Note: the PDK is modified. The flow below ran on ASAP7 with modified .lib files, in which the cells' delays, pin capacitances and power were randomly rescaled. The results are therefore not those of the original ASAP7. The other PDK files (.lef, .gds, wire RC) are unchanged.

### config.mk
export PLATFORM = asap7
export DESIGN_NAME = sw_rx_port
export DESIGN_NICKNAME = d
export VERILOG_FILES = /design/src/rtl/sw_pkg.sv /design/src/rtl/sw_rx_fifo.sv /design/src/rtl/sw_rx_port.sv
export SDC_FILE = /design/constraint.sdc
export NUM_CORES = 1
export LEC_CHECK = 0
export BUFFER_PORTS_ARGS = -buffer_cell BUFx3_ASAP7_75t_R
export CAP_MARGIN = 10
export CORE_MARGIN = 0.75
export CORE_UTILIZATION = 40
export CORNER = TC
export CTS_CLUSTER_DIAMETER = 15
export CTS_CLUSTER_SIZE = 24
export DETAILED_ROUTE_END_ITERATION = 10
export PLACE_DENSITY = 0.56
export SYNTH_ARGS = -nofsm -noshare
export SYNTH_HDL_FRONTEND = slang
export SYNTH_HIERARCHICAL = 1
export SYNTH_MINIMUM_KEEP_SIZE = 0
export SYNTH_SLANG_ARGS = --single-unit
export TC_NLDM_LIB_FILES = /design/modified/asap7sc7p5t_AO_RVT_TT_nldm_211120.lib /design/modified/asap7sc7p5t_INVBUF_RVT_TT_nldm_220122.lib /design/modified/asap7sc7p5t_OA_RVT_TT_nldm_211120.lib /design/modified/asap7sc7p5t_SIMPLE_RVT_TT_nldm_211120.lib /design/modified/asap7sc7p5t_SEQ_RVT_TT_nldm_220123.lib
### constraint.sdc
# times in ps, capacitances in fF
create_clock -name clk -period 350 [get_ports clk]
set_input_delay 87.5 -clock clk [delete_from_list [all_inputs] [get_ports clk]]
set_output_delay 87.5 -clock clk [all_outputs]
set_load 5 [all_outputs]
### src/rtl/sw_pkg.sv
// Shared switch packet definitions: field offsets/widths and the packet type.
// Packet width and port count come from the PKTW / PORT macros; defaults are provided here.
`ifndef PKTW
`define PKTW 16
`endif
`ifndef PORT
`define PORT 4
`endif

package sw_pkg;

    localparam int unsigned PKTW    = `PKTW;
    localparam int unsigned PW      = PKTW + 1;
    localparam int unsigned NPORT   = `PORT;

    localparam int unsigned V_BIT   = PKTW;
    localparam int unsigned DST_W   = 2;
    localparam int unsigned DST_LSB = PKTW - DST_W;
    localparam int unsigned SRC_W   = 2;
    localparam int unsigned SRC_LSB = DST_LSB - SRC_W;
    localparam int unsigned SEQ_W   = 4;
    localparam int unsigned SEQ_LSB = SRC_LSB - SEQ_W;

    typedef logic [PW-1:0] pkt_t;

    function automatic logic [DST_W-1:0] pkt_dst(input pkt_t p);
        return p[DST_LSB +: DST_W];
    endfunction

    function automatic logic [SRC_W-1:0] pkt_src(input pkt_t p);
        return p[SRC_LSB +: SRC_W];
    endfunction

    function automatic logic [SEQ_W-1:0] pkt_seq(input pkt_t p);
        return p[SEQ_LSB +: SEQ_W];
    endfunction

endpackage

### src/rtl/sw_rx_fifo.sv
// Synchronous receive FIFO. Pointers carry one extra wrap bit so full and empty
// are distinguishable. Caller only pushes when not full or when popping in the same cycle.
module sw_rx_fifo #(
    parameter int unsigned W     = 17,
    parameter int unsigned DEPTH = 8
) (
    input  logic         clk,
    input  logic         rst,
    input  logic         push_i,
    input  logic [W-1:0] din_i,
    input  logic         pop_i,
    output logic [W-1:0] dout_o,
    output logic         full_o,
    output logic         empty_o
);

    localparam int unsigned AW = $clog2(DEPTH);

    logic [AW:0]  wr_ptr_q, wr_ptr_d;
    logic [AW:0]  rd_ptr_q, rd_ptr_d;
    logic [W-1:0] mem_q [DEPTH];
    logic [W-1:0] mem_d [DEPTH];

    // Next-state for storage and pointers
    always_comb begin
        wr_ptr_d = wr_ptr_q;
        rd_ptr_d = rd_ptr_q;
        mem_d    = mem_q;
        if (push_i) begin
            mem_d[wr_ptr_q[AW-1:0]] = din_i;
            wr_ptr_d = wr_ptr_q + (AW+1)'(1);
        end
        if (pop_i) begin
            rd_ptr_d = rd_ptr_q + (AW+1)'(1);
        end
    end

    // Storage and pointer registers
    always_ff @(posedge clk or negedge rst) begin
        if (!rst) begin
            wr_ptr_q <= '0;
            rd_ptr_q <= '0;
            for (int i = 0; i < int'(DEPTH); i++) begin
                mem_q[i] <= '0;
            end
        end else begin
            wr_ptr_q <= wr_ptr_d;
            rd_ptr_q <= rd_ptr_d;
            mem_q    <= mem_d;
        end
    end

    assign dout_o  = mem_q[rd_ptr_q[AW-1:0]];
    assign empty_o = (wr_ptr_q == rd_ptr_q);
    assign full_o  = (wr_ptr_q[AW] != rd_ptr_q[AW]) && (wr_ptr_q[AW-1:0] == rd_ptr_q[AW-1:0]);

endmodule

### src/rtl/sw_rx_port.sv
// Receive end of one switch output: input register, classifier, FIFO, saturating stats.
// Optional sequence checker enabled with macro SEQ_CHECK_EN.
module sw_rx_port
    import sw_pkg::*;
#(
    parameter int unsigned MY_PORT = 0,
    parameter int unsigned DEPTH   = 8,
    parameter int unsigned CNTW    = 8
) (
    input  logic            clk,
    input  logic            rst,
    input  logic [`PKTW:0]  pkt_i,
    input  logic            rd_rdy_i,
    output logic            rd_vld_o,
    output logic [`PKTW:0]  rd_pkt_o,
    output logic [CNTW-1:0] cnt_rx_o,
    output logic [CNTW-1:0] cnt_mis_o,
    output logic [CNTW-1:0] cnt_ovf_o,
`ifdef SEQ_CHECK_EN
    output logic [CNTW-1:0] cnt_seq_o,
`endif
    output logic            err_o
);

    pkt_t            in_q, in_d;
    logic [CNTW-1:0] cnt_rx_q, cnt_rx_d;
    logic [CNTW-1:0] cnt_mis_q, cnt_mis_d;
    logic [CNTW-1:0] cnt_ovf_q, cnt_ovf_d;
    logic            err_q, err_d;
    logic            full, empty;
    logic            hit, mis, ovf, push, pop, seq_err;

`ifdef SEQ_CHECK_EN
    logic [SEQ_W-1:0] exp_q [NPORT];
    logic [SEQ_W-1:0] exp_d [NPORT];
    logic [CNTW-1:0]  cnt_seq_q, cnt_seq_d;
`endif

    // Classify the registered packet and decide push / drop
    always_comb begin
        in_d = pkt_i;
        pop  = !empty && rd_rdy_i;
        hit  = in_q[V_BIT] && (pkt_dst(in_q) == DST_W'(MY_PORT));
        mis  = in_q[V_BIT] && (pkt_dst(in_q) != DST_W'(MY_PORT));
        push = hit && (!full || pop);
        ovf  = hit && full && !pop;
    end

`ifdef SEQ_CHECK_EN
    // Per-source expected sequence, resynced on every push
    always_comb begin
        exp_d   = exp_q;
        seq_err = 1'b0;
        if (push) begin
            seq_err = (pkt_seq(in_q) != exp_q[pkt_src(in_q)]);
            exp_d[pkt_src(in_q)] = pkt_seq(in_q) + SEQ_W'(1);
        end
        cnt_seq_d = (seq_err && cnt_seq_q != '1) ? cnt_seq_q + CNTW'(1) : cnt_seq_q;
    end
`else
    assign seq_err = 1'b0;
`endif

    // Saturating statistics and sticky error
    always_comb begin
        cnt_rx_d  = (push && cnt_rx_q  != '1) ? cnt_rx_q  + CNTW'(1) : cnt_rx_q;
        cnt_mis_d = (mis  && cnt_mis_q != '1) ? cnt_mis_q + CNTW'(1) : cnt_mis_q;
        cnt_ovf_d = (ovf  && cnt_ovf_q != '1) ? cnt_ovf_q + CNTW'(1) : cnt_ovf_q;
        err_d     = err_q || mis || ovf || seq_err;
    end

    // State registers
    always_ff @(posedge clk or negedge rst) begin
        if (!rst) begin
            in_q      <= '0;
            cnt_rx_q  <= '0;
            cnt_mis_q <= '0;
            cnt_ovf_q <= '0;
            err_q     <= 1'b0;
`ifdef SEQ_CHECK_EN
            cnt_seq_q <= '0;
            for (int i = 0; i < int'(NPORT); i++) begin
                exp_q[i] <= '0;
            end
`endif
        end else begin
            in_q      <= in_d;
            cnt_rx_q  <= cnt_rx_d;
            cnt_mis_q <= cnt_mis_d;
            cnt_ovf_q <= cnt_ovf_d;
            err_q     <= err_d;
`ifdef SEQ_CHECK_EN
            cnt_seq_q <= cnt_seq_d;
            exp_q     <= exp_d;
`endif
        end
    end

    sw_rx_fifo #(
        .W     (PW),
        .DEPTH (DEPTH)
    ) u_fifo (
        .clk     (clk),
        .rst     (rst),
        .push_i  (push),
        .din_i   (in_q),
        .pop_i   (pop),
        .dout_o  (rd_pkt_o),
        .full_o  (full),
        .empty_o (empty)
    );

    assign rd_vld_o  = !empty;
    assign cnt_rx_o  = cnt_rx_q;
    assign cnt_mis_o = cnt_mis_q;
    assign cnt_ovf_o = cnt_ovf_q;
    assign err_o     = err_q;
`ifdef SEQ_CHECK_EN
    assign cnt_seq_o = cnt_seq_q;
`endif

endmodule

### asap7_excerpts/config.mk
# Some lines of asap7/config.mk
# The design's config.mk overrides what is set with ?=.
export DONT_USE_CELLS          = *x1p*_ASAP7* *xp*_ASAP7*
export DONT_USE_CELLS          += SDF* ICG*
export IO_PLACER_H             ?= M4
export IO_PLACER_V             ?= M5
export MIN_ROUTING_LAYER       ?= M2
export MIN_CLK_ROUTING_LAYER   ?= M4
export MAX_ROUTING_LAYER       ?= M7
### asap7_excerpts/tech.lef
# Some lines of asap7/lef/asap7_tech_1x_201209.lef
LAYER M1
  TYPE ROUTING ;
  DIRECTION VERTICAL ;
  PITCH 0.036 ;
  WIDTH 0.018 ;
END M1
LAYER M2
  TYPE ROUTING ;
  DIRECTION HORIZONTAL ;
  WIDTH 0.018 ;
  PITCH 0.045 0.036 ;
END M2
LAYER M3
  TYPE ROUTING ;
  DIRECTION VERTICAL ;
  PITCH 0.036 ;
  WIDTH 0.018 ;
END M3
LAYER M4
  TYPE ROUTING ;
  DIRECTION HORIZONTAL ;
  PITCH 0.048 ;
  WIDTH 0.024 ;
END M4
LAYER M5
  TYPE ROUTING ;
  DIRECTION VERTICAL ;
  PITCH 0.048 ;
  WIDTH 0.024 ;
END M5
LAYER M6
  TYPE ROUTING ;
  DIRECTION HORIZONTAL ;
  PITCH 0.064 ;
  WIDTH 0.032 ;
END M6
LAYER M7
  TYPE ROUTING ;
  DIRECTION VERTICAL ;
  PITCH 0.064 ;
  WIDTH 0.032 ;
  TYPE ROUTING ;
  DIRECTION VERTICAL ;
END M7
# Some lines of asap7/lef/asap7sc7p5t_28_R_1x_220121a.lef
SITE asap7sc7p5t
  CLASS CORE ;
  SIZE 0.054 BY 0.270 ;
END asap7sc7p5t
### asap7_excerpts/setRC.tcl
# Some lines of asap7/setRC.tcl
# kohm/um and fF/um, for estimates until the routed wires are extracted.
set_layer_rc -layer M2 -resistance 4.62311E-02 -capacitance 1.84542E-01
set_layer_rc -layer M3 -resistance 3.63251E-02 -capacitance 1.53955E-01
set_layer_rc -layer M4 -resistance 2.03083E-02 -capacitance 1.89434E-01
set_layer_rc -layer M5 -resistance 1.93005E-02 -capacitance 1.71593E-01
set_layer_rc -layer M6 -resistance 1.18619E-02 -capacitance 1.76146E-01
set_layer_rc -layer M7 -resistance 1.25311E-02 -capacitance 1.47030E-01
set_wire_rc -signal -resistance 3.23151E-02 -capacitance 1.73323E-01
set_wire_rc -clock -resistance 5.13971E-02 -capacitance 1.44549E-01
### asap7_excerpts/modified/cells.lib
/* modified .lib: these are not the original PDK's values */
/* An excerpt, not the whole library; the values are the modified ones that the flow read. Cells:
   for some kinds of gate, the type with the most instances after synthesis of run 1. It also covers
   part of the worst setup path after synthesis of run 1. Some of that path's arcs have their delay
   table, with only the index points near the path's slews and loads. Of an arc's conditions, only
   those that set its delay on the path are kept. Further tables are examples, with their first few
   index points only. Units and nominal conditions, the same in each file, are given once.
   Everything else is left out. */
/* /design/modified/asap7sc7p5t_AO_RVT_TT_nldm_211120.lib (modified) */
library (asap7sc7p5t_AO_RVT_TT_nldm_211120) {
  delay_model : table_lookup;
  capacitive_load_unit (1,ff);
  leakage_power_unit : "1pW";
  time_unit : "1ps";
  voltage_unit : "1V";
  nom_voltage : 0.7;
  lu_table_template (delay_template_7x7_x1) {
    variable_1 : input_net_transition;
    variable_2 : total_output_net_capacitance;
  }
  cell (AO21x1_ASAP7_75t_R) {
    area : 0.08748;
    leakage_power () {
      value : 163.8;
    }
    pin (Y) {
      direction : output;
      function : "(A1 * A2) + (B)";
      timing () {
        related_pin : "A1";
        timing_sense : positive_unate;
        timing_type : combinational;
        cell_rise (delay_template_7x7_x1) {
          index_1 ("5, 10, 20");
          index_2 ("0.72, 1.44, 2.88");
          values ( \
            "12.6214, 15.0986, 19.6001", \
            "13.46, 15.9361, 20.4334", \
            "15.0005, 17.4792, 21.9856" \
          );
        }
      }
    }
    pin (A1) {
      direction : input;
      capacitance : 0.578266;
      rise_capacitance : 0.578266;
      fall_capacitance : 0.569378;
    }
    pin (A2) {
      direction : input;
      capacitance : 0.592821;
      rise_capacitance : 0.592821;
      fall_capacitance : 0.592394;
    }
    pin (B) {
      direction : input;
      capacitance : 0.593566;
      rise_capacitance : 0.58709;
      fall_capacitance : 0.593566;
    }
  }
}
/* /design/modified/asap7sc7p5t_INVBUF_RVT_TT_nldm_220122.lib (modified) */
library (asap7sc7p5t_INVBUF_RVT_TT_nldm_211120) {
  lu_table_template (delay_template_7x7_x1) {
    variable_1 : input_net_transition;
    variable_2 : total_output_net_capacitance;
  }
  cell (BUFx6f_ASAP7_75t_R) {
    area : 0.1458;
    leakage_power () {
      value : 495.219;
    }
    pin (Y) {
      direction : output;
      function : "A";
      timing () {
        related_pin : "A";
        timing_sense : positive_unate;
        timing_type : combinational;
        cell_rise (delay_template_7x7_x1) {
          index_1 ("10, 20, 40");
          index_2 ("5.76, 11.52, 23.04");
          values ( \
            "16.1993, 19.8617, 26.6958", \
            "19.0337, 22.6809, 29.5088", \
            "23.384, 27.0713, 33.9334" \
          );
        }
      }
    }
    pin (A) {
      direction : input;
      capacitance : 1.15476;
      rise_capacitance : 1.15362;
      fall_capacitance : 1.15476;
    }
  }
  cell (INVx1_ASAP7_75t_R) {
    area : 0.04374;
    leakage_power () {
      value : 63.4369;
    }
    pin (Y) {
      direction : output;
      function : "!A";
      timing () {
        related_pin : "A";
        timing_sense : negative_unate;
        timing_type : combinational;
        cell_fall (delay_template_7x7_x1) {
          index_1 ("10, 20, 40");
          index_2 ("1.44, 2.88");
          values ( \
            "8.33087, 12.1662", \
            "10.9669, 15.0894", \
            "14.6145, 20.1582" \
          );
        }
      }
    }
    pin (A) {
      direction : input;
      capacitance : 0.588932;
      rise_capacitance : 0.588932;
      fall_capacitance : 0.588665;
    }
  }
}
/* /design/modified/asap7sc7p5t_OA_RVT_TT_nldm_211120.lib (modified) */
library (asap7sc7p5t_OA_RVT_TT_nldm_211120) {
  lu_table_template (delay_template_7x7_x1) {
    variable_1 : input_net_transition;
    variable_2 : total_output_net_capacitance;
  }
  cell (OA211x2_ASAP7_75t_R) {
    area : 0.11664;
    leakage_power () {
      value : 288.372;
    }
    pin (Y) {
      direction : output;
      function : "(A1 * B * C) + (A2 * B * C)";
    }
    pin (A1) {
      direction : input;
      capacitance : 0.380712;
      rise_capacitance : 0.376836;
      fall_capacitance : 0.380712;
    }
    pin (A2) {
      direction : input;
      capacitance : 0.403188;
      rise_capacitance : 0.402988;
      fall_capacitance : 0.403188;
    }
    pin (B) {
      direction : input;
      capacitance : 0.307173;
      rise_capacitance : 0.307173;
      fall_capacitance : 0.302288;
    }
    pin (C) {
      direction : input;
      capacitance : 0.315474;
      rise_capacitance : 0.315474;
      fall_capacitance : 0.308768;
    }
  }
  cell (OA21x2_ASAP7_75t_R) {
    area : 0.10206;
    pin (Y) {
      direction : output;
      function : "(A1 * B) + (A2 * B)";
      timing () {
        related_pin : "B";
        timing_sense : positive_unate;
        timing_type : combinational;
        when : "(A1 * !A2)";
        cell_rise (delay_template_7x7_x1) {
          index_1 ("5, 10, 20, 40");
          index_2 ("1.44, 2.88");
          values ( \
            "21.139, 24.7064", \
            "22.2553, 25.821", \
            "24.4754, 28.0354", \
            "28.4163, 32.0196" \
          );
        }
      }
    }
    pin (A1) {
      direction : input;
      capacitance : 0.432654;
      rise_capacitance : 0.426773;
      fall_capacitance : 0.432654;
    }
    pin (A2) {
      direction : input;
      capacitance : 0.456215;
      rise_capacitance : 0.455461;
      fall_capacitance : 0.456215;
    }
    pin (B) {
      direction : input;
      capacitance : 0.44667;
      rise_capacitance : 0.44667;
      fall_capacitance : 0.440787;
    }
  }
}
/* /design/modified/asap7sc7p5t_SIMPLE_RVT_TT_nldm_211120.lib (modified) */
library (asap7sc7p5t_SIMPLE_RVT_TT_nldm_211120) {
  lu_table_template (delay_template_7x7_x1) {
    variable_1 : input_net_transition;
    variable_2 : total_output_net_capacitance;
  }
  power_lut_template (power_template_7x7_x1) {
    variable_1 : input_transition_time;
    variable_2 : total_output_net_capacitance;
  }
  cell (AND2x2_ASAP7_75t_R) {
    area : 0.08748;
    leakage_power () {
      value : 293.581;
    }
    pin (Y) {
      direction : output;
      function : "(A * B)";
      timing () {
        related_pin : "A";
        timing_sense : positive_unate;
        timing_type : combinational;
        cell_fall (delay_template_7x7_x1) {
          index_1 ("5, 10");
          index_2 ("1.44, 2.88");
          values ( \
            "16.9931, 19.6553", \
            "18.4663, 21.2106" \
          );
        }
      }
    }
    pin (A) {
      direction : input;
      capacitance : 0.343161;
      rise_capacitance : 0.343161;
      fall_capacitance : 0.333773;
    }
    pin (B) {
      direction : input;
      capacitance : 0.373689;
      rise_capacitance : 0.373478;
      fall_capacitance : 0.373689;
    }
  }
  cell (NAND2x1_ASAP7_75t_R) {
    area : 0.08748;
    leakage_power () {
      value : 146.889;
    }
    pin (Y) {
      direction : output;
      function : "(!A) + (!B)";
      timing () {
        related_pin : "B";
        timing_sense : negative_unate;
        timing_type : combinational;
        cell_rise (delay_template_7x7_x1) {
          index_1 ("10, 20");
          index_2 ("0.72, 1.44, 2.88");
          values ( \
            "10.162, 13.1686, 19.0423", \
            "13.3084, 16.7799, 22.6515" \
          );
        }
      }
      internal_power () {
        related_pin : "B";
        rise_power (power_template_7x7_x1) {
          index_1 ("5, 10, 20");
          index_2 ("0.72, 1.44");
          values ( \
            "0.267575, 0.278219", \
            "0.257048, 0.265388", \
            "0.246635, 0.25298" \
          );
        }
      }
    }
    pin (A) {
      direction : input;
      capacitance : 1.04959;
      rise_capacitance : 1.04959;
      fall_capacitance : 1.01121;
    }
    pin (B) {
      direction : input;
      capacitance : 1.04975;
      rise_capacitance : 1.04817;
      fall_capacitance : 1.04975;
    }
  }
  cell (NOR2x1_ASAP7_75t_R) {
    area : 0.08748;
    leakage_power () {
      value : 132.121;
    }
    pin (Y) {
      direction : output;
      function : "(!A * !B)";
      timing () {
        related_pin : "A";
        timing_sense : negative_unate;
        timing_type : combinational;
        cell_rise (delay_template_7x7_x1) {
          index_1 ("10, 20");
          index_2 ("2.88, 5.76");
          values ( \
            "14.9054, 23.454", \
            "17.0329, 25.6029" \
          );
        }
      }
      internal_power () {
        related_pin : "B";
        rise_power (power_template_7x7_x1) {
          index_1 ("5, 10");
          index_2 ("0.72, 1.44, 2.88");
          values ( \
            "0.19615, 0.199994, 0.202756", \
            "0.189931, 0.195846, 0.197487" \
          );
        }
      }
    }
    pin (A) {
      direction : input;
      capacitance : 0.821115;
      rise_capacitance : 0.790269;
      fall_capacitance : 0.821115;
    }
    pin (B) {
      direction : input;
      capacitance : 0.834088;
      rise_capacitance : 0.834088;
      fall_capacitance : 0.832062;
    }
  }
  cell (OR4x1_ASAP7_75t_R) {
    area : 0.10206;
    leakage_power () {
      value : 161.665;
    }
    pin (Y) {
      direction : output;
      function : "(A) + (B) + (C) + (D)";
      timing () {
        related_pin : "D";
        timing_sense : positive_unate;
        timing_type : combinational;
        cell_fall (delay_template_7x7_x1) {
          index_1 ("10, 20");
          index_2 ("0.72, 1.44");
          values ( \
            "23.7413, 26.298", \
            "24.9159, 27.4857" \
          );
        }
      }
    }
    pin (A) {
      direction : input;
      capacitance : 0.560404;
      rise_capacitance : 0.560404;
      fall_capacitance : 0.556948;
    }
    pin (B) {
      direction : input;
      capacitance : 0.518744;
      rise_capacitance : 0.50861;
      fall_capacitance : 0.518744;
    }
    pin (C) {
      direction : input;
      capacitance : 0.51491;
      rise_capacitance : 0.504807;
      fall_capacitance : 0.51491;
    }
    pin (D) {
      direction : input;
      capacitance : 0.533198;
      rise_capacitance : 0.521504;
      fall_capacitance : 0.533198;
    }
  }
  cell (TIEHIx1_ASAP7_75t_R) {
    area : 0.04374;
    leakage_power () {
      value : 2.06933;
    }
    pin (H) {
      direction : output;
      function : "1";
    }
  }
  cell (XNOR2x2_ASAP7_75t_R) {
    area : 0.16038;
    leakage_power () {
      value : 276.748;
    }
    pin (Y) {
      direction : output;
      function : "(A * B) + (!A * !B)";
      timing () {
        related_pin : "A";
        timing_sense : negative_unate;
        timing_type : combinational;
        when : "!B";
        cell_fall (delay_template_7x7_x1) {
          index_1 ("5, 10, 20");
          index_2 ("1.44, 2.88");
          values ( \
            "20.2547, 22.4339", \
            "21.2599, 23.4385", \
            "23.1235, 25.2929" \
          );
        }
      }
    }
    pin (A) {
      direction : input;
      capacitance : 0.885116;
      rise_capacitance : 0.881238;
      fall_capacitance : 0.885116;
    }
    pin (B) {
      direction : input;
      capacitance : 0.855717;
      rise_capacitance : 0.855717;
      fall_capacitance : 0.760551;
    }
  }
}
/* /design/modified/asap7sc7p5t_SEQ_RVT_TT_nldm_220123.lib (modified) */
library (asap7sc7p5t_SEQ_RVT_TT_nldm_220123) {
  lu_table_template (delay_template_7x7) {
    variable_1 : input_net_transition;
    variable_2 : total_output_net_capacitance;
  }
  power_lut_template (passive_power_template_7x1) {
    variable_1 : input_transition_time;
  }
  cell (DFFASRHQNx1_ASAP7_75t_R) {
    area : 0.37908;
    leakage_power () {
      value : 504.971;
    }
    pin (QN) {
      direction : output;
      function : "IQN";
      timing () {
        related_pin : "CLK";
        timing_sense : non_unate;
        timing_type : rising_edge;
        cell_rise (delay_template_7x7) {
          index_1 ("5, 10");
          index_2 ("1.44, 2.88, 5.76");
          values ( \
            "33.8836, 39.001, 47.4652", \
            "34.9174, 40.0382, 48.503" \
          );
        }
      }
    }
    pin (CLK) {
      direction : input;
      capacitance : 0.36569;
      rise_capacitance : 0.36569;
      fall_capacitance : 0.364266;
      internal_power () {
        when : "(!D * !RESETN * !SETN * !QN)";
        rise_power (passive_power_template_7x1) {
          index_1 ("5, 10");
          values ( \
            "0.285705, 0.282596" \
          );
        }
      }
    }
    pin (D) {
      direction : input;
      capacitance : 0.443726;
      rise_capacitance : 0.443726;
      fall_capacitance : 0.441416;
    }
    pin (RESETN) {
      direction : input;
      capacitance : 0.584434;
      rise_capacitance : 0.584434;
      fall_capacitance : 0.582486;
    }
    pin (SETN) {
      direction : input;
      capacitance : 0.852766;
      rise_capacitance : 0.85102;
      fall_capacitance : 0.852766;
    }
    ff (IQN,IQNN) {
      clear : "!SETN";
      clocked_on : "CLK";
      next_state : "!D";
      preset : "!RESETN";
    }
  }
}
(results with the modified .lib)
==> The excerpt's cells in the synthesized netlist of run 1 <==
{ "synth_cells_by_type": {"columns": ["cell_type", "count", "area_um2"], "rows": [
  ["DFFASRHQNx1", 186, 70.509],
  ["NOR2x1", 116, 10.148],
  ["INVx1", 116, 5.074],
  ["NAND2x1", 106, 9.273],
  ["AO21x1", 105, 9.185],
  ["OA211x2", 69, 8.048],
  ["OA21x2", 42, 4.287],
  ["OR4x1", 29, 2.960],
  ["BUFx6f", 22, 3.208],
  ["XNOR2x2", 19, 3.047],
  ["AND2x2", 11, 0.962],
  ["TIEHIx1", 2, 0.087],
  ["other types (21)", 75, 7.698],
  ["total", 898, 134.486]
]} }

==> Worst setup path after synthesis of run 1, arc by arc <==
No wires, ideal clock.
{ "synth_path_start": {"path_kind": "register to register", "launch_clock_arrival_ps": 0.0} }
{ "synth_arcs": {"columns": ["cell_type", "pins", "edge_in_out", "input_slew_ps", "output_load_fF", "arc_delay_ps"], "rows": [
  ["DFFASRHQNx1", "CLK -> QN", "rise -> rise", 0.0, 4.04, 41.4],
  ["BUFx6f", "A -> Y", "rise -> rise", 29.4, 7.58, 22.2],
  ["BUFx6f", "A -> Y", "rise -> rise", 13.7, 9.00, 19.3],
  ["XNOR2x2", "A -> Y", "rise -> fall", 15.0, 0.38, 20.6],
  ["AND3x1", "B -> Y", "fall -> fall", 5.1, 0.67, 12.2],
  ["AND2x2", "A -> Y", "fall -> fall", 6.8, 1.88, 18.3],
  ["OA21x2", "A1 -> Y", "fall -> fall", 9.7, 2.37, 26.5],
  ["NOR2x1", "A -> Y", "fall -> rise", 14.0, 4.19, 19.6],
  ["INVx1", "A -> Y", "rise -> fall", 30.8, 1.52, 13.2],
  ["OR4x1", "D -> Y", "fall -> fall", 14.5, 1.15, 25.8],
  ["BUFx6f", "A -> Y", "fall -> fall", 10.9, 8.21, 18.8],
  ["BUFx6f", "A -> Y", "fall -> fall", 12.0, 6.34, 18.1],
  ["NAND2x1", "B -> Y", "fall -> rise", 10.3, 0.45, 9.1],
  ["OA21x2", "B -> Y", "rise -> rise", 13.4, 0.44, 20.5]
]} }
{ "synth_capture": {"arrival_ps": 285.7, "required_ps": 338.8, "setup_slack_ps": 53.1} }

(results with the modified .lib)
==> results of run 1 <==
-- cells by family (layout without fill, tap and decap cells) --
| logic type | Yosys count | in the layout | share of synthesized area [%] |
|---|---|---|---|
| compound gates | 223 | 223 | 16.6 |
| xor+xnor | 21 | 21 | 2.52 |
| buf+inv | 175 | 255 | 8.84 |
| other cells | 2 | 186 | 0.0650 |
| flops | 186 | 186 | 52.4 |
| simple gates | 291 | 292 | 19.6 |
-- sequential cells by signal (all words and copies together), names as in the netlist --
| signal | cells |
|---|---|
| cnt_mis_o | 8 |
| cnt_ovf_o | 8 |
| cnt_rx_o | 8 |
| err_o | 1 |
| in_q | 17 |
| u_fifo/mem_q | 136 |
| u_fifo/rd_ptr_q | 4 |
| u_fifo/wr_ptr_q | 4 |
-- metrics by stage --
step,std cells,power (mW),setup TNS [ps]
after floorplan,1082,2.56,0
after global placement,1252,2.83,0
after detailed placement,1252,2.84,0
after CTS,1291,3.41,-38.7
after global routing,1297,3.62,-175
final,1297,3.50,-3.16
-- worst paths after layout --
kind / from / end / slack, ps / cells past startpoint
setup / recovery: u_fifo/rd_ptr_q[0] / rd_pkt_o[15] / -1 / 6
hold / removal: pkt_i[14] / in_q[14] / 17 / 1
setup reg to reg: u_fifo/rd_ptr_q[2] / u_fifo/mem_q[30] / 13 / 11
hold reg to reg: cnt_rx_o[3] / cnt_rx_o[3] / 39 / 1
max in group asynchronous: rst / u_fifo/mem_q[21] / 189 / 2
min in group asynchronous: rst / cnt_rx_o[4] / 29 / 1
-- cell type report --
cell class	count	area, µm²
timing repair buffer	102	11.0
clock buffer	21	3.76
sequential	186	70.5
fill	1742	175
clock inverter	10	0.758
tie	186	8.14
multi-input combinational	536	52.5
inverter	122	5.51
tap	134	3.91
-- synthesized netlist by cell type --
master	n
XOR2x2	1
INVx4	1
AND2x2	11
AND2x4	3
OR2x2	2
AO21x1	105
OR5x1	2
AOI21x1	2
TIEHIx1	2
OA21x2	42
XNOR2x1	1
XNOR2x2	19
OAI21x1	4
OR3x1	12
NAND2x2	1
INVx2	2
OA211x2	69
OR4x1	29
DFFASRHQNx1	186
BUFx12f	3
BUFx2	12
INVx1	116
BUFx6f	22
NAND2x1	106
INVx3	3
OR3x2	1
BUFx3	12
NOR2x1	116
BUFx4f	4
AND4x1	4
NOR2x2	1
AO21x2	1
AND3x1	3
-- routing by layer --
layer | track usage, % | wire, µm | vias to the layer above
M3 | 16.9 | 1350 | 383
M2 | 21.8 | 1210 | 4981
M7 | 0 | 0 | -
M4 | 2.03 | 172 | 47
M5 | 1.89 | 42 | 0
M6 | 0 | 0 | 0
M1 | - | - | 3226
-- worst max-delay path, cell delays in order (launching register included) --
cell and delay (ps):
DFFASRHQNx1 49, INVx4 20, BUFx6f 25, NAND2x1 10, OA211x2 36, OR4x1 25
BUFx3 20
-- power by group through the flow --
stage / Clock, mW / Sequential [mW] / Combinational (mW)
CTS: 0.517 / 1.34 / 1.56
detailed placement: 0 / 1.35 / 1.49
floorplan: 0 / 1.32 / 1.24
global route: 0.536 / 1.36 / 1.73
finish: 0.510 / 1.34 / 1.65
global placement: 0 / 1.35 / 1.48
-- what timing repair did --
item / in CTS / in global routing
gates resized for setup: 20 / 18
setup endpoints to repair: 17 / 17
cloned: 1 / 4
pin swaps: 0 / 6
setup buffers: 7 / 2
==> metrics.md, run 1 <==
| Metric | Value |
|---|---|
| Drc violations | 0 |
| CP required | about 260 ps |
| Int Pwr | around 2.4 mW |
| RePlAce Congestion | approximately 0.55 |
| Cells after Synth | approximately 900 |
| Clock Skews | around 9.0 ps |
| Worst Setup Start Kind | flop |
| FMAX | about 2.8 GHz |
| Chip Width | between 15 and 20 µm |
| Mean area per synthesized cell | about 0.15 µm² |
| DR vias/cell | approximately 6.7 |
| Hold Crit Class | primary input to flop |
| Worst vdd ir | around 0.0059 V |
| Clk Latency, worst-skew pair | 76 ps |
| Max-cap violation count | 0 |
| Initial DRC Count | approximately 280 |
| Area contributors post-synth | DFFASRHQNx1, NOR2x1, NAND2x1, AO21x1, OA211x2 |
| Pin count of the biggest net entering global routing | between 60 and 70 |
| Clock power frac | around 15% |
| Total Wirelength | ~2800 µm |
| Ys Warns | 33 |
| Finished Cell Area | roughly 160 µm² |
| RSZ-0062 raised after global routing | true |
| Die Y | ~20 µm |
| WP data arrival | around 260 ps |
| Wire length per cell | ~2.1 µm |
| Die area | 393 µm² |
| Static Leak | about 160 nW |
| Hold-fix buffers, CTS | 0 |
| IO buf count | between 60 and 70 |
| Final HPWL DP | about 1700 µm |
| CTS tree | built |
| Commonest cells after routing, fill and taps aside | DFFASRHQNx1, TIEHIx1, INVx1 |
| CTS Buffer Depth | 2 |
| Netlist cell types | 33 |
| Net Sw Frac | between 30% and 40% |
| Num ports | between 60 and 70 |
| Register area share after synthesis | 52.4% |
| Worst slew pin tran | between 150 and 200 ps |
| CP Class | flop to primary output |
| Failing checks | negative setup slack |
| Final slew viol count | 0 |
| Net Sw Power | about 1.1 mW |
| Crit end category | primary output |
| Cell Area, Synth | between 100 and 150 µm² |
| Comb pwr share | 47.2% |
| CTS root buffer | BUFx4 |
| Number of CTS-inserted buffers | 17 |
| Dpl cell area | 148 µm² |
| Finish-stage setup viols | 4 |
| Final Hold Fails | 0 |
| # clock sinks | about 190 |
| Post-Place Worst Slack | 37.8 ps |
| Pwr Density | 22,400 nW/µm² |
| Synth-to-Final Area Change | 16.1% |
| Gr ovfl total | 0 |
| Rows | 67 |
| Post-synth top area share | 52.4% |
| Htree depth | 4 |
| Initial Util | between 40 and 50% |
| Core ar. | around 330 µm² |
| Tmin final | 351 ps |
| Outcome | finished, violations left |
| First drt pass iteration count | 4 |
| Hold slack | approximately 17 ps |
| #FFs+latches synth | between 150 and 200 |
| Max-slew headroom | between 30% and 40% |
| Antenna Cells | 0 |
| Vias in the first global route | between 7,000 and 8,000 |
| First-pass GRT wire length | roughly 4200 µm |
| Final period util | 100% |
| Share of cells above drive strength 1 | about 25% |
| Post-layout util | between 40% and 50% |
| Gr usage total | 8.66% |
| Area leader, netlist | DFFASRHQNx1 |
| Worst setup margin | -1.49 ps |
| Nets | 1,171 |
| Clock-pin slew on the worst setup and hold paths | between 10 and 15 ps |
| CP Max Fanout | 16 |
| Vias | 8,637 |
| Seq pwr share | between 30% and 40% |
| Final ANT Viol Nets | 0 |
No activity file was read; power rests on OpenSTA's default activity.
==> run 2: changes to the inputs <==
--- a/config.mk
+++ b/config.mk
@@ -7,6 +7,7 @@
 export LEC_CHECK = 0
 export BUFFER_PORTS_ARGS = -buffer_cell BUFx3_ASAP7_75t_R
 export CAP_MARGIN = 10
+export CORE_ASPECT_RATIO = 1.5
 export CORE_MARGIN = 0.75
 export CORE_UTILIZATION = 40
 export CORNER = TC
(results with the modified .lib)
==> run 2 against run 1 <==
Compared with the run above: the flow now finishes without violations; sequential share of layout area fell by 0.57 points; combinational power barely moved; via count grew 0.90%; sequential power barely moved; register-to-register slack better by 17 ps; clock skew down 3.2 ps; total power grew 5.2%; worst hold slack better by 7.0 ps; largest cell class unchanged; largest power group unchanged; highest routed layer unchanged.
==> metrics.md, run 2 (synthesis results as in run 1) <==
| Metric | Value |
|---|---|
| Die Y | 24.0 µm (was 19.8 µm) |
| Drc violations | 0 (unchanged) |
| Finish-stage setup viols | 0 (was 4) |
| Vias in the first global route | 7,960 (was 7,794) |
| Final period util | 98.8% (was 100%) |
| Hold Crit Class | primary input to flop (unchanged) |
| Hold depth | 1 (unchanged) |
| IO buf count | 62 (unchanged) |
| TNS Setup | 0 ps (was -3.16 ps) |
| Path depth of the worst reg2reg path | 11 (unchanged) |
| Net Sw Frac | 31.5% (was 32.3%) |
| Post-layout util | 47.7% (was 47.1%) |
| CTS tree | built (unchanged) |
| Max-cap violation count | 0 (unchanged) |
| Tmin final | 346 ps (was 351 ps) |
| Number of CTS-inserted buffers | 17 (unchanged) |
| Clock-pin slew on the worst setup and hold paths | 11 ps (was 14 ps) |
| Initial DRC Count | 170 (was 277) |
| Crit end category | primary output (unchanged) |
| Seq pwr share | 36.4% (was 38.3%) |
| Reg area | 70.5 µm² (unchanged) |
| First drt pass iteration count | 4 (unchanged) |
| FMAX | 2.89 GHz (was 2.85 GHz) |
| Final ANT Viol Nets | 0 (unchanged) |
| Synth-to-Final Area Change | 17.6% (was 16.1%) |
| Worst setup margin | 4.11 ps (was -1.49 ps) |
| DR vias/cell | 6.59 (was 6.66) |
| Gr ovfl total | 0 (unchanged) |
| Chip Width | 16.5 µm (was 19.8 µm) |
| CP required | 263 ps (about the same) |
| CTS Buffer Depth | 2 (unchanged) |
| Clk Latency, worst-skew pair | 66 ps (was 76 ps) |
| CP peak stage delay | 46 ps (was 49 ps) |
| RePlAce Congestion | 0.529 (was 0.548) |
| CP Max Fanout | 8 (was 16) |
| CP Class | flop to primary output (unchanged) |
| Htree depth | 4 (unchanged) |
| Net Sw Power | 1.16 mW (was 1.13 mW) |
| Register with the most flip-flops | u_fifo/mem_q (unchanged) |
| Static Leak | 165 nW (was 163 nW) |
| CTS root buffer | BUFx8 (was BUFx4) |
| Worst R2R Start | u_fifo/rd_ptr_q[0] (was u_fifo/rd_ptr_q[2]) |
| # clock sinks | 186 (unchanged) |
| Hold slack | 24.4 ps (was 17.4 ps) |
| Core ar. | 331 µm² (about the same) |
| Antenna Cells | 0 (unchanged) |
| Die area | 395 µm² (was 393 µm²) |
| Final slew viol count | 0 (unchanged) |
| Comb pwr share | 44.6% (was 47.2%) |
| Clock power frac | 19.0% (was 14.6%) |
| Worst vdd ir | 0.00859 V (was 0.00588 V) |
| Wire length per cell | 2.06 µm (was 2.14 µm) |
| # fillers | 1,741 (was 1,742) |
| Share of cells above drive strength 1 | 24.9% (was 25.4%) |
| First-pass GRT wire length | 4260 µm (was 4220 µm) |
| Nets | 1,165 (was 1,171) |
| Hold Path Sink | in_q[1] (was in_q[14]) |
| Max-slew headroom | 58.3% (was 38.2%) |
| Final HPWL DP | 1730 µm (was 1720 µm) |
| Clock Skews | 5.81 ps (was 9.00 ps) |
| Most frequent CP cell | BUFx6f |
| RSZ-0062 raised after global routing | true (unchanged) |
| Rows | 82 (was 67) |
| Max FFs per register | 136 (unchanged) |
| Cell count after placement | 1,281 (was 1,252) |
| Worst hold start | pkt_i[1] (was pkt_i[14]) |
| Num ports | 63 (unchanged) |
| R2R Setup Slk | 30 ps (was 13 ps) |
| Worst slew pin tran | 134 ps (was 198 ps) |
| Int Pwr | 2.52 mW (was 2.37 mW) |
| Final Hold Fails | 0 (unchanged) |
| Commonest cells after routing, fill and taps aside | DFFASRHQNx1, TIEHIx1, INVx1 (unchanged) |
| Gr usage total | 8.63% (was 8.66%) |
| Pin count of the biggest net entering global routing | 65 (was 68) |
| CP max-delay cell | DFFASRHQNx1 (unchanged) |
| Top flop regs | u_fifo/mem_q (136), in_q (17) (unchanged) |
| Vias | 8,715 (was 8,637) |
| Worst Setup Start Kind | flop (unchanged) |
| Crit path cell chain | BUFx6f > INVx8 > BUFx6f > NAND2x1 > OA211x2 > OR4x1 > BUFx6f (was INVx4 > BUFx6f > NAND2x1 > OA211x2 > OR4x1 > BUFx3) |
| WP data arrival | 258 ps (was 264 ps) |
| Outcome | finished, final reports clean (was finished, violations left) |
| FF-to-FF End | u_fifo/mem_q[25] (was u_fifo/mem_q[30]) |
| Initial Util | 40.6% (about the same) |
| Total Wirelength | 2730 µm (was 2770 µm) |
| Post-Place Worst Slack | 45.0 ps (was 37.8 ps) |
| Pwr Density | 23,300 nW/µm² (was 22,400 nW/µm²) |
| Final non-filler cell total | 1,322 (was 1,297) |
| Area of the multi-input gates | 52.2 µm² (was 52.5 µm²) |
## run 2: power groups by stage
stage	Combinational [mW]	Clock [mW]	Sequential, mW
after floorplan	1.24	0	1.32
after global placement	1.49	0	1.35
after detailed placement	1.50	0	1.35
after CTS	1.53	0.708	1.34
after global routing	1.72	0.727	1.36
final	1.65	0.699	1.34
## run 2: through the flow
step,cell area (µm²),total power [mW]
floorplan,143,2.56
global placement,149,2.84
detailed placement,149,2.85
CTS,156,3.59
global route,158,3.81
finish,158,3.69
## run 2: per-layer routing
layer,wire length [µm],GRT usage (%),vias up
M1,-,-,3214
M2,1080,20.4,5025
M3,1400,17.7,430
M4,192,2.02,46
M5,52,2.20,0
M6,0,0,0
M7,0,0,-
## run 2: cell type report
class	instances	share of cell area, %
Tap cell	164	3.02
Clock buffer	18	3.47
Clock inverter	14	0.682
Inverter	122	3.52
Timing Repair inverter	1	0.0461
Tie cell	186	5.15
Multi-Input combinational cell	535	33.0
Timing Repair Buffer	96	6.54
Sequential cell	186	44.6
## run 2: timing repair
action                                  in CTS  in global routing
cloned                                       1                  2
endpoints found under the setup margin      15                 13
pin swaps                                    0                 13
resized for setup                           11                 27
hold buffers                                 0                  0
setup buffers                                5                  1
## run 2: critical path: cells and delay by family (launching register included)
kind | cells | cell delay (ps)
AOI/OAI and AO/OA | 1 | 35
buffers and inverters | 4 | 69
DFF | 1 | 46
and+or+nand+nor | 2 | 38
## run 2: worst max path at each step
stage | start | to | slack, ps | depth (start not counted)
final | u_fifo/rd_ptr_q[0] | rd_pkt_o[11] | 4 | 7
after global routing | u_fifo/rd_ptr_q[0] | rd_pkt_o[16] | -4 | 7
after CTS | u_fifo/rd_ptr_q[0] | rd_pkt_o[4] | 0.6 | 5
after detailed placement | u_fifo/rd_ptr_q[2] | u_fifo/mem_q[21] | 45 | 10
after global placement | u_fifo/rd_ptr_q[2] | u_fifo/mem_q[21] | 48 | 10
after floorplan | u_fifo/rd_ptr_q[0] | u_fifo/mem_q[30] | 53 | 13
==> run 3: changes to the inputs <==
--- a/config.mk
+++ b/config.mk
@@ -8,9 +8,9 @@
 export BUFFER_PORTS_ARGS = -buffer_cell BUFx3_ASAP7_75t_R
 export CAP_MARGIN = 10
 export CORE_ASPECT_RATIO = 1.5
-export CORE_MARGIN = 0.75
 export CORE_UTILIZATION = 40
 export CORNER = TC
+export CTS_BUF_LIST = BUFx4_ASAP7_75t_R BUFx8_ASAP7_75t_R
 export CTS_CLUSTER_DIAMETER = 15
 export CTS_CLUSTER_SIZE = 24
 export DETAILED_ROUTE_END_ITERATION = 10
(results with the modified .lib)
==> run 3 against run 2 <==
Compared with the run above: the run now ends with negative setup slack unresolved; clock power shrank 30%; combinational power shrank 6%; worst hold slack gained 11 ps; critical path type unchanged; critical endpoint is now rd_pkt_o[6].
==> metrics.md, run 3 (synthesis results as in run 1) <==
| Metric | Value |
|---|---|
| Failing checks | negative setup slack |
| Clk Latency, worst-skew pair | 55 ps (was 66 ps) |
| Hold Crit Class | primary input to flop (unchanged) |
| Vias in the first global route | 7,836 (was 7,960) |
| Worst slew pin tran | 110 ps (was 134 ps) |
| Final Hold Fails | 0 (unchanged) |
| Pwr Density | 21,800 nW/µm² (was 23,300 nW/µm²) |
| Worst setup margin | -2.83 ps (was 4.11 ps) |
| Area of the multi-input gates | 52.1 µm² (was 52.2 µm²) |
| CTS root buffer | BUFx8 (unchanged) |
| Synth-to-Final Area Change | 14.8% (was 17.6%) |
| Clock Skews | 3.71 ps (was 5.81 ps) |
| Tmin final | 353 ps (was 346 ps) |
| Rows | 82 (unchanged) |
| Share of cells above drive strength 1 | 24.4% (was 24.9%) |
| Final HPWL DP | 1830 µm (was 1730 µm) |
| Gr ovfl total | 0 (unchanged) |
| Final slew viol count | 0 (unchanged) |
| Max FFs per register | 136 (unchanged) |
| Max-cap violation count | 0 (unchanged) |
| # clock sinks | 186 (unchanged) |
| DRT M2 WL | 1080 µm (about the same) |
| Number of CTS-inserted buffers | 17 (unchanged) |
| Die Y | 24.5 µm (was 24.0 µm) |
| CP required | 263 ps (about the same) |
| Nets | 1,158 (was 1,165) |
| First-pass GRT wire length | 4250 µm (was 4260 µm) |
| Num ports | 63 (unchanged) |
| RePlAce Congestion | 0.562 (was 0.529) |
| Finish-stage setup viols | 3 (was 0) |
| CP Max Fanout | 60 (was 8) |
| Final period util | 101% (was 98.8%) |
| Initial Util | 40.8% (was 40.6%) |
| Total Wirelength | 2760 µm (was 2730 µm) |
| RSZ-0062 raised after global routing | true (unchanged) |
| Initial DRC Count | 217 (was 170) |
| Crit end category | primary output (unchanged) |
| IO buf count | 62 (unchanged) |
| Max-slew headroom | 65.6% (was 58.3%) |
| M3 routed WL | 1470 µm (was 1400 µm) |
| FMAX | 2.83 GHz (was 2.89 GHz) |
| Antenna Cells | 0 (unchanged) |
| Worst Setup Start Kind | flop (unchanged) |
| CTS Buffer Depth | 2 (unchanged) |
| First drt pass iteration count | 4 (unchanged) |
| Wire length per cell | 2.10 µm (was 2.06 µm) |
| Drc violations | 0 (unchanged) |
| Chip Width | 17.0 µm (was 16.5 µm) |
| Core ar. | 330 µm² (was 331 µm²) |
| Htree depth | 4 (unchanged) |
| Gr usage total | 8.24% (was 8.63%) |
| Hold-fix buffers, CTS | 0 (unchanged) |
| Reg area | 70.5 µm² (unchanged) |
| Outcome | finished, violations left (was finished, final reports clean) |
| WP data arrival | 265 ps (was 258 ps) |
| CP Class | flop to primary output (unchanged) |
| Pin count of the biggest net entering global routing | 61 (was 65) |
| CTS tree | built (unchanged) |
| Clock-pin slew on the worst setup and hold paths | 15 ps (was 11 ps) |
| Die area | 415 µm² (was 395 µm²) |
| Commonest cells after routing, fill and taps aside | DFFASRHQNx1, TIEHIx1, INVx1 (unchanged) |
| DR vias/cell | 6.49 (was 6.59) |
| Register with the most flip-flops | u_fifo/mem_q (unchanged) |
| M4 wire length | 158 µm (was 192 µm) |
| # fillers | 1,687 (was 1,741) |
| Static Leak | 157 nW (was 165 nW) |
| Top flop regs | u_fifo/mem_q (136), in_q (17) (unchanged) |
| Worst vdd ir | 0.00773 V (was 0.00859 V) |
| Post-Place Worst Slack | 37.6 ps (was 45.0 ps) |
| Final ANT Viol Nets | 0 (unchanged) |
| Post-layout util | 46.8% (was 47.7%) |
| Vias | 8,528 (was 8,715) |
| Total power | 3.37 mW (was 3.69 mW) |
-- run 3: cell count changes in the layout (fill, tap and decap cells not counted), sizes merged --
cell  before  now
INV      137  130
-- run 3: worst max-delay path: stages (launching register included) --
cell and delay (ps):
DFFASRHQNx1 35, BUFx6f 19, BUFx16f 20, NAND2x1 15
OA211x2 39, OR4x1 28, BUFx3 21
-- run 3: timing repair --
action	4_1_cts	5_1_grt
endpoints found under the setup margin	16	15
setup buffers	2	1
cloned	0	1
pin swaps	0	1
gates resized for setup	5	6
-- run 3: metrics by stage --
stage | cell area [µm²] | hold slack, ps | setup TNS, ps | cells
2_1_floorplan | 143 | 36.2 | 0 | 1082
3_3_place_gp | 149 | 38.0 | 0 | 1279
3_5_place_dp | 149 | 38.1 | 0 | 1279
4_1_cts | 154 | 33.0 | 0 | 1313
5_1_grt | 154 | 31.4 | -6.38 | 1315
6_report | 154 | 35.8 | -6.10 | 1315
-- run 3: report_power, final --
group / internal, mW / switching (mW) / total [mW]
clock: 0.302 / 0.185 / 0.487
sequential: 1.10 / 0.230 / 1.33
combinational: 0.860 / 0.685 / 1.55
total: 2.26 / 1.10 / 3.37
-- run 3: cell type report --
type,instances,area share [%]
well taps,164,3.10
multi-input cells,535,33.8
clock buffers,25,2.60
clock inverters,7,0.302
flip-flops and latches,186,45.7
inverters,122,3.58
tie cells,186,5.27
repair inverters,1,0.0378
repair buffers,89,5.69
-- run 3: final timing paths --
| check | start | to | slack, ps | cells after the start |
|---|---|---|---|---|
| setup / recovery | u_fifo/rd_ptr_q[0] | rd_pkt_o[6] | -3 | 6 |
| hold / removal | pkt_i[8] | in_q[8] | 36 | 1 |
| setup reg to reg | u_fifo/rd_ptr_q[0] | u_fifo/mem_q[26] | 25 | 12 |
| hold reg to reg | cnt_rx_o[7] | cnt_rx_o[7] | 38 | 1 |
| max in group asynchronous | rst | u_fifo/mem_q[108] | 212 | 2 |
| min in group asynchronous | rst | in_q[12] | 56 | 1 |
-- run 3: routing by layer --
metal  global-route usage (%)  vias to the layer above  part of all wire (%)
M3                       17.7                      349                    53
M4                       1.67                       43                   5.7
M6                          0                        0                     0
M1                          -                     3201                     -
M5                       2.17                        0                   2.0
M2                       18.6                     4935                    39
M7                          0                        -                     0
